===== config.mk =====
export PLATFORM = ihp-sg13g2
export DESIGN_NAME = perf_counter_bank
export DESIGN_NICKNAME = d
export VERILOG_FILES = /design/src/rtl/perf_cnt_pkg.sv /design/src/rtl/perf_cnt_channel.sv /design/src/rtl/perf_counter_bank.sv
export SDC_FILE = /design/constraint.sdc
export NUM_CORES = 1
export LEC_CHECK = 0
export ABC_CLOCK_PERIOD_IN_PS = 1850
export BUFFER_PORTS_ARGS = -buffer_cell sg13g2_buf_2
export CAP_MARGIN = 25
export CORE_AREA = 20 20 284 287
export DETAILED_ROUTE_END_ITERATION = 8
export DIE_AREA = 0 0 304 307
export PLACE_DENSITY = 0.7
export SLEW_MARGIN = 0
export SYNTH_ARGS = -nofsm -noshare
export SYNTH_HDL_FRONTEND = slang
export SYNTH_SLANG_ARGS = --single-unit

===== constraint.sdc =====
create_clock -name clk -period 1.85 [get_ports clk]
set_input_delay 0.0925 -clock clk [delete_from_list [all_inputs] [get_ports clk]]
set_output_delay 0.0925 -clock clk [all_outputs]
set_load 0.02 [all_outputs]

===== src/rtl/perf_cnt_pkg.sv =====
// perf_cnt_pkg: shared constants and types for the performance counter bank
package perf_cnt_pkg;
    localparam logic PERF_MODE_WRAP = 1'b0;
    localparam logic PERF_MODE_SAT  = 1'b1;
    localparam int PERF_NUM_CH_DEF = 8;
    localparam int PERF_WIDTH_DEF  = 32;
    localparam int PERF_STEP_W_DEF = 2;
    // Read response grouping; the data field lives beside it because its width is a bank parameter.
    typedef struct packed {
        logic valid;
        logic ovf;
    } perf_rd_stat_t;
endpackage


===== src/rtl/perf_cnt_channel.sv =====
// perf_cnt_channel: one event counter with wrap/saturate add, clear priority and sticky overflow
//   clk, rst_n : clock, async active-low reset
//   add_en, amt: increment enable and amount
//   clear      : synchronous clear, wins over add_en
//   mode       : PERF_MODE_WRAP / PERF_MODE_SAT
//   cnt, ovf   : counter value and sticky overflow flag
module perf_cnt_channel
    import perf_cnt_pkg::*;
#(
    parameter int WIDTH  = PERF_WIDTH_DEF,
    parameter int STEP_W = PERF_STEP_W_DEF
) (
    input  logic              clk,
    input  logic              rst_n,
    input  logic              add_en,
    input  logic [STEP_W-1:0] amt,
    input  logic              clear,
    input  logic              mode,
    output logic [WIDTH-1:0]  cnt,
    output logic              ovf
);
    logic [STEP_W-1:0] a;
    logic [WIDTH:0]    sum;
    logic [WIDTH-1:0]  nxt;

    assign a   = add_en ? amt : '0;
    assign sum = {1'b0, cnt} + (WIDTH+1)'(a);
    // The carry bit doubles as the overflow event; a zero add can never produce it.
    assign nxt = (sum[WIDTH] && mode == PERF_MODE_SAT) ? '1 : sum[WIDTH-1:0];

    always_ff @(posedge clk or negedge rst_n) begin
        if (!rst_n) begin
            cnt <= '0;
            ovf <= 1'b0;
        end else if (clear) begin
            cnt <= '0;
            ovf <= 1'b0;
        end else begin
            cnt <= nxt;
            ovf <= ovf | sum[WIDTH];
        end
    end
endmodule


===== src/rtl/perf_counter_bank.sv =====
// perf_counter_bank: NUM_CH event counters with a registered read / read-and-clear port
//   clk, rst_n        : clock, async active-low reset
//   inc, inc_amt      : per-channel strobe and packed increment amounts
//   freeze            : suppresses all increments (not clears or reads)
//   clr, sat_mode     : per-channel clear and saturate(1)/wrap(0) select
//   rd_en/rd_clr/rd_sel -> rd_valid/rd_data/rd_ovf one cycle later
//   ovf               : live sticky overflow flags
//   snap              : only with PERF_CNT_SNAPSHOT_EN; copies all channels into a shadow that reads return
module perf_counter_bank
    import perf_cnt_pkg::*;
#(
    parameter int NUM_CH = PERF_NUM_CH_DEF,
    parameter int WIDTH  = PERF_WIDTH_DEF,
    parameter int STEP_W = PERF_STEP_W_DEF,
    localparam int SEL_W = (NUM_CH > 1) ? $clog2(NUM_CH) : 1
) (
    input  logic                     clk,
    input  logic                     rst_n,
    input  logic [NUM_CH-1:0]        inc,
    input  logic [NUM_CH*STEP_W-1:0] inc_amt,
    input  logic                     freeze,
    input  logic [NUM_CH-1:0]        clr,
    input  logic [NUM_CH-1:0]        sat_mode,
    input  logic                     rd_en,
    input  logic                     rd_clr,
    input  logic [SEL_W-1:0]         rd_sel,
`ifdef PERF_CNT_SNAPSHOT_EN
    input  logic                     snap,
`endif
    output logic                     rd_valid,
    output logic [WIDTH-1:0]         rd_data,
    output logic                     rd_ovf,
    output logic [NUM_CH-1:0]        ovf
);
    logic [WIDTH-1:0]  cnt     [NUM_CH];
    logic [WIDTH-1:0]  src_cnt [NUM_CH];
    logic [NUM_CH-1:0] live_ovf;
    logic [NUM_CH-1:0] src_ovf;
    logic [WIDTH-1:0]  sel_data;
    logic              sel_ovf;
    perf_rd_stat_t     stat_q;

    for (genvar i = 0; i < NUM_CH; i++) begin : g_ch
        perf_cnt_channel #(.WIDTH(WIDTH), .STEP_W(STEP_W)) u_ch (
            .clk    (clk),
            .rst_n  (rst_n),
            .add_en (inc[i] && !freeze),
            .amt    (inc_amt[i*STEP_W +: STEP_W]),
            .clear  (clr[i] || (rd_en && rd_clr && rd_sel == SEL_W'(i))),
            .mode   (sat_mode[i]),
            .cnt    (cnt[i]),
            .ovf    (live_ovf[i])
        );
    end

    assign ovf = live_ovf;

`ifdef PERF_CNT_SNAPSHOT_EN
    logic [WIDTH-1:0]  shd     [NUM_CH];
    logic [NUM_CH-1:0] shd_ovf;

    always_ff @(posedge clk or negedge rst_n) begin
        if (!rst_n) begin
            shd     <= '{default: '0};
            shd_ovf <= '0;
        end else if (snap) begin
            shd     <= cnt;
            shd_ovf <= live_ovf;
        end
    end

    assign src_cnt = shd;
    assign src_ovf = shd_ovf;
`else
    assign src_cnt = cnt;
    assign src_ovf = live_ovf;
`endif

    // Out-of-range selects match no channel and fall through to zero.
    always_comb begin
        sel_data = '0;
        sel_ovf  = 1'b0;
        for (int k = 0; k < NUM_CH; k++) begin
            if (rd_sel == SEL_W'(k)) begin
                sel_data = src_cnt[k];
                sel_ovf  = src_ovf[k];
            end
        end
    end

    always_ff @(posedge clk or negedge rst_n) begin
        if (!rst_n) begin
            stat_q  <= '0;
            rd_data <= '0;
        end else begin
            stat_q.valid <= rd_en;
            if (rd_en) begin
                stat_q.ovf <= sel_ovf;
                rd_data    <= sel_data;
            end
        end
    end

    assign rd_valid = stat_q.valid;
    assign rd_ovf   = stat_q.ovf;
endmodule


# Word-level counts from Yosys, hierarchy flattened
# Index checks and enable logic that the tools add are counted.
# totals
elab_cells	125
output_inout_bits	42
regBits	298
# classes
muxes	48
addsub	8
reduce_logical	35
eq_ne	7
bitwise_logic	8
# op_table
op	count
two-way mux 32 bit	24
adder 32 x 2 -> 33 bit	8
logical AND 1 bit	25
two-way mux 1 bit	16
two-way mux 2 bit	8
equality test 3 bit (second input constant)	4
logical OR 1 bit	8
OR 1 bit	8
equality test 3 x 2 -> 1 bit (second input constant)	2
equality test 3 x 1 -> 1 bit (second input constant)	1
logical NOT 3 bit	1
logical NOT 1 bit	1

# Longest topological paths before layout
# Gate-level depths: netlist (run 1).
# depth
word_depth	9
mapped_depth	11
depth_no_buf	5

# Hierarchy
# From an unflattened synthesis (run 1), not the netlist that was laid out.
# unflattened
cells_unflattened	2025
area_unflattened_um2	33738.6
# modules_own_cells
module	cells_each	instances	area_per_inst_um2
perf_cnt_channel	196	8	3362.1
perf_counter_bank	457	1	6842.0

# Least setup slack after synthesis (run 1)
# OpenSTA, ideal clock, no wires.
# synth_path
kind	reg2reg
startpoint	register g_ch[4].u_ch.cnt[11]
endpoint	register g_ch[4].u_ch.cnt[21]
arrival_ns	1.381
n_path_buf	6
t_required_ns	1.723
path_stages_with_launch	12
setup_slack_ns	0.342
setup_ns	0.127
cell_sequence	dfrbpq_1 buf_8 and4_1 buf_2 nand4_1 buf_8 nor4_2 nand4_1 buf_4 buf_16 buf_16 a21oi_2
# synth_between
elab_chain_len	4
# synth_lines
element	line	text
from (decl)	perf_cnt_channel.sv:19	output logic [WIDTH-1:0] cnt,
from (signal assigned)	perf_cnt_channel.sv:39	cnt <= nxt;
adder 32 x 2 -> 33 bit (*)	perf_cnt_channel.sv:27	assign sum = {1'b0, cnt} + (WIDTH+1)'(a);
logical AND 1 bit	perf_cnt_channel.sv:29	assign nxt = (sum[WIDTH] && mode == PERF_MODE_SAT) ? '1 : sum[WIDTH-1:0];
two-way mux 32 bit (*)	perf_cnt_channel.sv:29	
two-way mux 32 bit (*)	perf_cnt_channel.sv:35	end else if (clear) begin
# Mark *: on every way between the ends. The rest lies on a longest branch, timed or not.
# A chain may end at the register's enable or synchronous reset.

# Worst setup path in the final report (run 1)
# layout_path
startpoint	register g_ch[2].u_ch.cnt[5]
endpoint	register g_ch[2].u_ch.cnt[27]
# layout_between
elab_chain_len	4
# layout_lines
element	line
from (decl)	perf_cnt_channel.sv:19
from (signal assigned)	perf_cnt_channel.sv:39
adder 32 x 2 -> 33 bit (*)	perf_cnt_channel.sv:27
logical AND 1 bit	perf_cnt_channel.sv:29
two-way mux 32 bit (*)	perf_cnt_channel.sv:29
two-way mux 32 bit (*)	perf_cnt_channel.sv:35
# Marks and branches as above.

==> run_results.csv, run 1 <==
group,metric,value,unit
outcome,status,"complete, no violations",
routing,metal2_length,36990,µm
routing,wl_metal4,6546,µm
finish,area_growth_syn_to_layout,5.103,%
setup_path,cp_slowest_cell,"dfrbpq_1",
hold_path,hold_depth,3,
setup_path,crit_cells,7,
setup_path,path_common_cell,"buf_1",
clock_network,cts_buffer_depth,3,
place,pre_cts_slack,0.1772,ns
synthesis,yosysSeqAreaShare,42.29,%
synthesis,yosys_warnings,1,
floorplan,coreArea,0.06873,mm²
pwr,fin_total_pwr,15110,µW
finish,drive_gt1_share,8.505,%
timing,period_share,93.64,%
global_routing,track_usage,11.15,%
clock_network,clk_pin_slew_worst_paths,0.03,ns
clock_network,cts_resized,0,
routing,vias,16770,
timing,tns,0,ns
clock_network,cts_max_level,3,
timing,tightest_slew,0.4803,ns
timing,fin_skew,0.01366,ns
routing,drt_iter0_drc,1308,
setup_path,critPathLaunchType,"flop",
finish,instances_no_fill,2234,
floorplan,die_h,307,µm
timing,drv_fanout,0,
clock_network,clockRootBuffer,"buf_8",
floorplan,dieArea,0.09333,mm²
flow_run,cap_violations,0,
place,post-dp-hpwl,65550,µm
place,io_buffers,89,
timing,hold_viol_final,0,
timing,grt_setup_unrepaired,"no",
pwr,power.density,416.3,mW/mm²
routing,drtPass1Iterations,7,
timing,layout_setup_ws,0.1177,ns
timing,fin_crit,1.732,ns
timing,finalMaxSlewViolations,0,
synthesis,syn-num-nets,2220,
clock_network,clkLatencyLatePin,0.32,ns
setup_path,crit_type,"flop to flop",
floorplan,num_rows,69,
setup_path,cp_cell_sequence,"nand4_1 -> or4_1 -> buf_1 -> nor4_1 -> buf_1 -> and4_1 -> nor3_1",
synthesis,syn_area_per_cell,15.89,µm²
routing,drcViolationCount,0,
setup_path,endpoint_kind,"flop",
setup_path,reg2reg_setup_slack,0.12,ns
setup_path,path_delay_family,"simple AND/OR/NAND/NOR gates",
clock_network,cts_tree,"built",
pwr,p_leak,2.200,µW
floorplan,design.portCount,90,
place,gp_congestion,0.6229,
pwr,ir_drop,5249,µV
global_routing,overflow,0,
timing,setup_viol,0,
finish,num-nets-final,2281,
finish,num_antenna_cells,0,
routing,viasPerCell,7.506,
setup_path,path_buf_inv,2,
clock_network,clock_sinks,298,
setup_path,path_max_fanout,8,
routing,wl_metal3,38010,µm
routing,postRouteAntennaNets,0,
synthesis,synth.ff_latch_count,298,
setup_path,critPathArrivalTime,1.93,ns
synthesis,synth_cells,2172,
floorplan,start_util,50.23,%
floorplan,die_w,304,µm
global_routing,grt_antenna_before_repair,0,
routing,routedWlPerCell,36.58,µm
synthesis,syn_area,0.03452,mm²
hold_path,hp-class,"primary input to flop",
setup_path,reg2reg_depth,7,
floorplan,taps,0,
place,dp.cells,2178,
timing,fmax,577.3,MHz
timing,slew_headroom,80.84,%
synthesis,yosysUniqueCellTypes,36,
global_routing,grt_pass1_vias,16000,
global_routing,grt_pass1_wl,120600,µm
finish,final_common_cell,"dfrbpq_1",
setup_path,max_stage_delay,0.27,ns
global_routing,grt_max_degree,9,
clock_network,cts_buffers,47,
routing,detail_route.wirelength,81720,µm
setup_path,cp_data_required_time,2.05,ns
finish,final_cell_mix,"dfrbpq_1 (298), buf_1 (263), a21oi_1 (260), xnor2_1 (133), buf_2 (109)",
[flip-flops by register name, indices dropped and copies added (netlist names)]
register       cells
rd_ovf             1
rd_valid           1
g_ch.u_ch.ovf      8
rd_data           32
g_ch.u_ch.cnt    256
[cell usage after synthesis, drive strengths merged]
library cell  instances  area (µm²)
mux4                 10       381.0
nand3b                1       12.70
nand2                95       700.4
or3                   2       25.40
nand4                86       936.2
and4                 42       609.6
and2                 54       489.9
a221oi               40       580.6
nor2b                31       281.2
nor4                112        1274
xnor2               133        1931
buf                 374        3453
dfrbpq              298       14600
or2                  13       119.8
inv                  60       326.6
a21o                 31       393.7
xor2                 71        1031
and3                 42       533.4
o21ai                65       589.7
nor2                 57       413.7
or4                   7       101.6
a21oi               270        2504
mux2                 68        1236
nand2b                7       63.50
nand3                84       762.0
a22oi                53       575.0
nor3                 66       598.8
[cells by family after synthesis]
| group | after synthesis | synth area share [%] |
|---|---|---|
| AO/OA/AOI/OAI | 459 | 13.45 |
| buffers and inverters | 434 | 10.95 |
| XOR/XNOR | 204 | 8.578 |
| multiplexers | 78 | 4.683 |
| flip-flops | 298 | 42.29 |
| AND/OR/NAND/NOR | 699 | 20.05 |
[worst paths after layout]
path                                     start                    to
max                        g_ch[2].u_ch.cnt[5]  g_ch[2].u_ch.cnt[27]
min                                sat_mode[6]  g_ch[6].u_ch.cnt[31]
max reg2reg                g_ch[2].u_ch.cnt[5]  g_ch[2].u_ch.cnt[27]
min reg2reg                        rd_data[26]           rd_data[26]
max in group asynchronous                rst_n  g_ch[1].u_ch.cnt[30]
min in group asynchronous                rst_n  g_ch[0].u_ch.cnt[17]
[tightest hold or removal path: stages]
cell and delay (ns):
buf_2 0.06, nor3_1 0.04, a221oi_1 0.09
[layer usage]
metal   part of all wire [%]  track usage (%)
Metal2                    45            25.77
Metal3                    47            18.48
Metal4                   8.0            1.249
Metal5                  0.22                0
[repair_timing]
item	4_1_cts	5_1_grt
hold buffers	2	1
endpoints found under the hold margin	2	1
setup buffers	0	3
endpoints found under the setup margin	0	4
[through the flow]
step                instance area (µm²)  hold slack (ns)  util [%]
floorplan                         34520           0.1247         -
global placement                  34140           0.2786     49.67
detailed placement                34140           0.2846     49.67
CTS                               36240         0.006179     52.73
global route                      36280          0.02004     52.79
finish                            36280          0.04797     52.79
[area by class of cell]
class	instances	area [µm²]
multi-input combinational	1440	16140
timing repair buffer	386	3143
clock buffer	50	2072
sequential	298	14600
inverter	60	326.6
fill	3847	32450
[where the power goes]
group	internal, µW	total [µW]	switching [µW]
clock network	3560	5490	1920
logic	269	755	486
registers	8810	8860	48.6
Power figures use the tool's default switching activity.
==> inputs of run 2 (changes only) <==
ABC_CLOCK_PERIOD_IN_PS = 1450   (was 1850)
CTS_BUF_LIST = sg13g2_buf_8   (was not set)
PLACE_DENSITY = 0.73   (was 0.7)
clock period = 1.45 ns   (was 1.85 ns; I/O delays follow)
==> run 2 against run 1 <==
Clock power decreased by 16%. Critical endpoint is now g_ch[6].u_ch.cnt[31]. Via count up 6.8%. Worst setup slack worse by 0.11 ns. Sequential power grew 28%. Final cell count grew 11%. Utilization increased by 2.5 points. Clock skew up 0.0047 ns. Register-to-register slack worse by 0.11 ns.
==> run_results.csv, run 2 (synthesized netlist as in run 1, its figures left out) <==
group,metric,value,unit
place,post-dp-hpwl,69660,µm
clock_network,clk_pin_slew_worst_paths,0.04,ns
flow_run,cap_violations,0,
global_routing,overflow,0,
clock_network,clockRootBuffer,"buf_8",
timing,tightest_slew,0.3231,ns
finish,regArea,0.01461,mm²
finish,largest_register_ffs,256,
timing,drv_fanout,0,
finish,instances_no_fill,2476,
pwr,p_leak,2.113,µW
clock_network,cts_buffers,47,
timing,fin_crit,1.441,ns
routing,wl_metal3,38800,µm
floorplan,design.portCount,90,
setup_path,crit_type,"flop to flop",
clock_network,cts_tree,"built",
finish,drive_gt1_share,12.96,%
place,dp.cells,2391,
clock_network,cts_buffer_depth,3,
place,io_buffers,89,
floorplan,coreArea,0.06873,mm²
clock_network,clock_sinks,298,
routing,drcViolationCount,0,
finish,finalCoreUtilization,55.32,%
setup_path,path_delay_family,"simple AND/OR/NAND/NOR gates",
setup_path,endpoint_kind,"flop",
routing,routedWlPerCell,34.79,µm
setup_path,r2r-start,"g_ch[6].u_ch.cnt[20]",
pwr,ir_drop,7698,µV
place,gp_congestion,0.5948,
setup_path,cp_slowest_cell,"nand4_1",
timing,setup_viol,0,
floorplan,start_util,50.23,%
global_routing,grt_max_degree,9,
routing,drtPass1Iterations,5,
global_routing,grt_pass1_vias,17000,
routing,metal2_length,38520,µm
timing,period_share,99.40,%
timing,grt_setup_unrepaired,"yes",
timing,fmax,693.8,MHz
timing,finalMaxSlewViolations,0,
finish,fillers,3699,
floorplan,taps,0,
routing,postRouteAntennaNets,0,
finish,num-nets-final,2522,
setup_path,critPathLaunchType,"flop",
routing,highest_layer,"Metal5",
global_routing,track_usage,11.69,%
setup_path,path_common_cell,"buf_2",
timing,hold_viol_final,0,
finish,final_cell_mix,"buf_1 (418), dfrbpq_1 (293), a21oi_1 (248), buf_2 (158), xnor2_1 (133)",
floorplan,die_w,304,µm
global_routing,grt_pass1_wl,126500,µm
finish,area_growth_syn_to_layout,10.14,%
setup_path,path_buf_inv,2,
finish,top_register,"g_ch.u_ch.cnt",
routing,vias,17910,
setup_path,rr_endpoint,"g_ch[6].u_ch.cnt[31]",
global_routing,grt_antenna_before_repair,0,
floorplan,num_rows,69,
outcome,status,"complete, no violations",
timing,layout_setup_ws,0.008702,ns
setup_path,path_max_fanout,5,
clock_network,clkLatencyLatePin,0.31,ns
finish,multiInputGateArea,0.01648,mm²
finish,final_common_cell,"buf_1",
floorplan,die_h,307,µm
setup_path,max_stage_delay,0.20,ns
floorplan,dieArea,0.09333,mm²
routing,viasPerCell,7.235,
finish,reg_top3,"g_ch.u_ch.cnt x256, rd_data x32, g_ch.u_ch.ovf x8",
setup_path,cp_data_required_time,1.59,ns
routing,detail_route.wirelength,86150,µm
place,pre_cts_slack,-0.05082,ns
setup_path,critPathArrivalTime,1.58,ns
timing,fin_skew,0.01832,ns
routing,wl_metal4,8459,µm
finish,num_antenna_cells,0,
setup_path,reg2reg_setup_slack,0.009,ns
setup_path,reg2reg_depth,7,
clock_network,cts_max_level,3,
hold_path,hp-class,"primary input to asynchronous set/reset pin",
routing,drt_iter0_drc,1557,
pwr,power.density,446.3,mW/mm²
setup_path,cp_cell_sequence,"and4_1 -> nand4_1 -> nor4_2 -> buf_2 -> buf_2 -> nand3_1 -> a221oi_1",
timing,slew_headroom,87.11,%
## run 2: routing by layer
metal | vias up | track usage, %
Metal5 | - | 0.04370
Metal1 | 8464 | -
Metal4 | 41 | 1.566
Metal2 | 8417 | 27.39
Metal3 | 991 | 18.82
## run 2: metrics by stage
stage / TNS [ns] / power (µW) / area (µm²) / hold slack, ns
4_1_cts: 0 / 16940 / 37410 / 0.01026
3_3_place_gp: 0 / 12390 / 36140 / 0.2424
3_5_place_dp: -0.3555 / 12420 / 36150 / 0.2445
5_1_grt: -0.3970 / 17300 / 38020 / 0.003254
2_1_floorplan: -0.009942 / 11890 / 34530 / 0.1047
6_report: 0 / 16970 / 38020 / 0.02293
## run 2: cell type report
| type | instances | area share, % |
|---|---|---|
| multi-input cells | 1440 | 43.34 |
| flip-flops and latches | 298 | 38.42 |
| repair buffers | 627 | 14.30 |
| clock buffers | 49 | 3.040 |
| inverters | 60 | 0.8589 |
| clock inverters | 2 | 0.04295 |
## run 2: worst max path at each step
stage,slack [ns],startpoint,to,cells after the start
2_1_floorplan,-0.001,g_ch[4].u_ch.cnt[5],g_ch[4].u_ch.cnt[21],10
3_3_place_gp,0.03,freeze,g_ch[0].u_ch.cnt[27],7
3_5_place_dp,-0.05,rd_sel[0],g_ch[5].u_ch.cnt[31],8
4_1_cts,0.0008,g_ch[6].u_ch.cnt[7],g_ch[6].u_ch.cnt[21],7
5_1_grt,-0.03,g_ch[5].u_ch.cnt[4],g_ch[5].u_ch.cnt[28],8
6_report,0.009,g_ch[6].u_ch.cnt[20],g_ch[6].u_ch.cnt[31],7
## run 2: timing repair
item	in CTS	in global routing
cloned	0	0
hold buffers	2	0
gates resized for setup	2	61
endpoints found under the hold margin	2	0
setup buffers	4	28
setup endpoints to repair	8	166
pin swaps	2	27
## run 2: power breakdown
part | internal (µW) | total, µW | switching [µW]
combinational | 403 | 1070 | 662
sequential | 11200 | 11300 | 52.6
clock | 2500 | 4630 | 2130
total | 14100 | 17000 | 2840
==> inputs of run 3 (changes only) <==
ABC_AREA = 1   (was not set)
CORE_AREA = 20 20 267 270   (was 20 20 284 287)
DIE_AREA = 0 0 287 290   (was 0 0 304 307)
==> run 3 against run 2 <==
The flow now finishes with violations (setup timing). Global-route usage down 0.16 points. Combinational power down 28%. Sequential cell count unchanged. Maximum frequency is 44% lower. Critical path type unchanged. Sequential share of layout area shrank 2.5 points. Utilization up 12 points. Largest power group unchanged. Highest routed layer unchanged.
==> run_results.csv, run 3 <==
group,metric,value,unit
timing,tightest_slew,0.4468,ns
global_routing,gr-usage-metal3,17.80,%
clock_network,cts_buffers,47,
finish,drive_gt1_share,24.82,%
timing,hold_viol_final,0,
global_routing,grt_use_metal4,0.5364,%
routing,detail_route.wirelength,81020,µm
synthesis,syn-num-nets,1949,
routing,vias,17160,
synthesis,synthTopCellsByCount,"dfrbpq_1 (298), a21oi_1 (274), inv_1 (209)",
clock_network,clockRootBuffer,"buf_8",
setup_path,reg2reg_depth,24,
setup_path,reg2reg_setup_slack,-1.13,ns
global_routing,grt_pass1_vias,15760,
setup_path,crit_type,"flop to flop",
finish,reg_top3,"g_ch.u_ch.cnt x256, rd_data x32, g_ch.u_ch.ovf x8",
finish,num-nets-final,2811,
clock_network,clkLatencyLatePin,0.29,ns
finish,top_register,"g_ch.u_ch.cnt",
floorplan,coreArea,0.06062,mm²
global_routing,overflow,0,
routing,viasPerCell,6.210,
global_routing,top_usage_layer,"Metal2",
setup_path,cp_slowest_cell,"nor4_2",
finish,fillers,2655,
synthesis,yosys_warnings,1,
setup_path,setup.worst_path.start,"g_ch[1].u_ch.cnt[0]",
timing,fmax,387.6,MHz
floorplan,die_h,290,µm
timing,period_share,177.9,%
finish,num_antenna_cells,0,
synthesis,synth_most_common_cell,"dfrbpq_1",
timing,setup_viol,264,
outcome,failed_checks,"setup timing",
synthesis,synth_top_area_cell,"dfrbpq_1",
timing,grt_setup_unrepaired,"yes",
floorplan,die_w,287,µm
place,gp_congestion,0.5325,
pwr,p_leak,1.584,µW
global_routing,grt_pass1_wl,112400,µm
global_routing,track_usage,11.53,%
timing,fin_skew,0.01365,ns
setup_path,critPathLaunchType,"flop",
floorplan,taps,0,
outcome,status,"finished with violations",
place,io_buffers,89,
setup_path,r2r-start,"g_ch[1].u_ch.cnt[0]",
floorplan,dieArea,0.08323,mm²
synthesis,synth.ff_latch_count,298,
synthesis,syn_area_per_cell,15.82,µm²
floorplan,start_util,49.61,%
floorplan,num_rows,65,
global_routing,grt_antenna_before_repair,0,
setup_path,critPathArrivalTime,2.74,ns
clock_network,clock_sinks,298,
setup_path,path_common_cell,"nor2_2",
finish,final_common_cell,"buf_1",
hold_path,worstHoldEndpoint,"g_ch[4].u_ch.cnt[31]",
global_routing,grt_max_degree,9,
setup_path,path_buf_inv,4,
timing,slew_headroom,82.18,%
flow_run,cap_violations,0,
timing,drv_fanout,0,
routing,postRouteAntennaNets,0,
setup_path,max_stage_delay,0.20,ns
routing,drcViolationCount,0,
setup_path,path_delay_family,"simple AND/OR/NAND/NOR gates",
setup_path,rr_endpoint,"g_ch[1].u_ch.cnt[31]",
finish,finalCoreUtilization,67.10,%
timing,finalMaxSlewViolations,0,
setup_path,endpoint_kind,"flop",
hold_path,hold_depth,4,
pwr,ir_drop,11740,µV
finish,largest_register_ffs,256,
floorplan,design.portCount,90,
synthesis,netlist_top_cells_area,"dfrbpq_1 (49%), a21oi_1 (8.3%), xnor2_1 (7.5%)",
global_routing,use_metal2,28.87,%
finish,multiInputGateArea,0.01405,mm²
clock_network,cts_buffer_depth,3,
routing,drtPass1Iterations,5,
synthesis,yosysUniqueCellTypes,37,
setup_path,cp_data_required_time,1.61,ns
timing,layout_setup_ws,-1.130,ns
synthesis,ys.flop_type,"dfrbpq_1",
clock_network,cts_tree,"built",
timing,fin_crit,2.580,ns
finish,area_growth_syn_to_layout,35.26,%
synthesis,syn_area,0.03007,mm²
routing,routedWlPerCell,29.31,µm
routing,drt_iter0_drc,1421,
synthesis,synth_cells,1901,
hold_path,hold_start,"sat_mode[4]",
hold_path,hp-class,"primary input to flop",
timing,tns,-193.95,ns
synthesis,synth_top_area_share,48.55,%
synthesis,yosysSeqAreaShare,48.55,%
setup_path,cp_cell_sequence,"inv_2 -> nor2_2 -> a21oi_2 -> nor2_2 -> nand2_2 -> nor2_2 -> nand2_2 -> nor2_2 -> buf_1 -> nand2_2 -> nor2_2 -> buf_2 -> nand3_1 -> nor2_2 -> nand2b_2 -> nor2_2 -> nand2_2 -> nor4_2 -> nand2_2 -> nor2_2 -> buf_1 -> nand2_1 -> o21ai_1 -> a21oi_1",
place,post-dp-hpwl,56850,µm
clock_network,clk_pin_slew_worst_paths,0.03,ns
setup_path,path_max_fanout,4,
clock_network,cts_max_level,3,
finish,final_cell_mix,"buf_1 (753), dfrbpq_1 (287), a21oi_2 (240), inv_1 (192), xnor2_1 (156)",
finish,regArea,0.01462,mm²
pwr,power.density,407.7,mW/mm²
[run 3: cell types whose count changed in the layout (fill, tap and decap cells not counted), sizes merged, moves of 39 or more]
cell | previous run | this run
a221oi | 40 | 1
a22oi | 53 | 113
and2 | 54 | 4
and4 | 42 | 0
buf | 674 | 1026
inv | 62 | 218
mux2 | 68 | 28
nand2 | 95 | 162
nor2 | 57 | 113
nor4 | 112 | 8
xor2 | 71 | 20
[run 3: worst min-delay path, stage by stage]
cell and delay, ns:
buf_2 0.06, nand3b_1 0.10, nand2_1 0.04, nor2b_1 0.03
[run 3: final cells by class]
class | instances | share of cell area, %
Clock buffer | 49 | 2.841
Clock inverter | 1 | 0.04461
Inverter | 217 | 3.136
Multi-Input combinational cell | 1211 | 34.53
Sequential cell | 298 | 35.94
Timing Repair Buffer | 988 | 23.51
[run 3: cells by family after synthesis]
kind of cell	share of synthesized area, %
and+or+nand+nor	16.42
buffers and inverters	9.323
AOI/OAI and AO/OA	15.52
DFF	48.55
xor gates and xnor gates	8.496
muxes	1.690
[run 3: through the flow]
| step | hold WS (ns) | area [µm²] | worst slack, ns | instances | total power (µW) |
|---|---|---|---|---|---|
| final | 0.04375 | 40680 | -1.130 | 2764 | 16590 |
| after global routing | 0.02809 | 40680 | -1.309 | 2764 | 16880 |
| after CTS | 0.01867 | 38220 | -0.7602 | 2664 | 16480 |
| after detailed placement | 0.2212 | 35200 | -1.025 | 2445 | 11970 |
| after global placement | 0.2171 | 35190 | -0.9175 | 2444 | 11960 |
| after floorplan | 0.1047 | 30960 | -0.7872 | 1901 | 11560 |
[run 3: power by group]
group	internal [µW]	switching [µW]	total [µW]
logic	273	493	766
clock network	2510	2130	4640
registers	11200	17.8	11200
[run 3: worst max-delay path by stage]
stage                            to  slack (ns)  depth (start not counted)
6_report       g_ch[1].u_ch.cnt[31]       -1.13                         24
5_1_grt         g_ch[1].u_ch.cnt[7]       -1.31                         27
3_5_place_dp    g_ch[0].u_ch.cnt[0]       -1.02                         21
2_1_floorplan  g_ch[1].u_ch.cnt[19]       -0.79                         24
4_1_cts        g_ch[6].u_ch.cnt[31]       -0.76                         16
3_3_place_gp   g_ch[3].u_ch.cnt[29]       -0.92                         27
[run 3: routing by layer]
layer	wire [µm]	part of all wire, %
Metal5	183	0.23
Metal3	33380	41
Metal2	39940	49
Metal4	7519	9.3
[run 3: repair_timing]
action	4_1_cts	5_1_grt
hold buffers	11	0
hold endpoints to repair	9	0
gates resized for setup	68	233
setup buffers	161	127
setup endpoints to repair	264	264
pin swaps	22	79
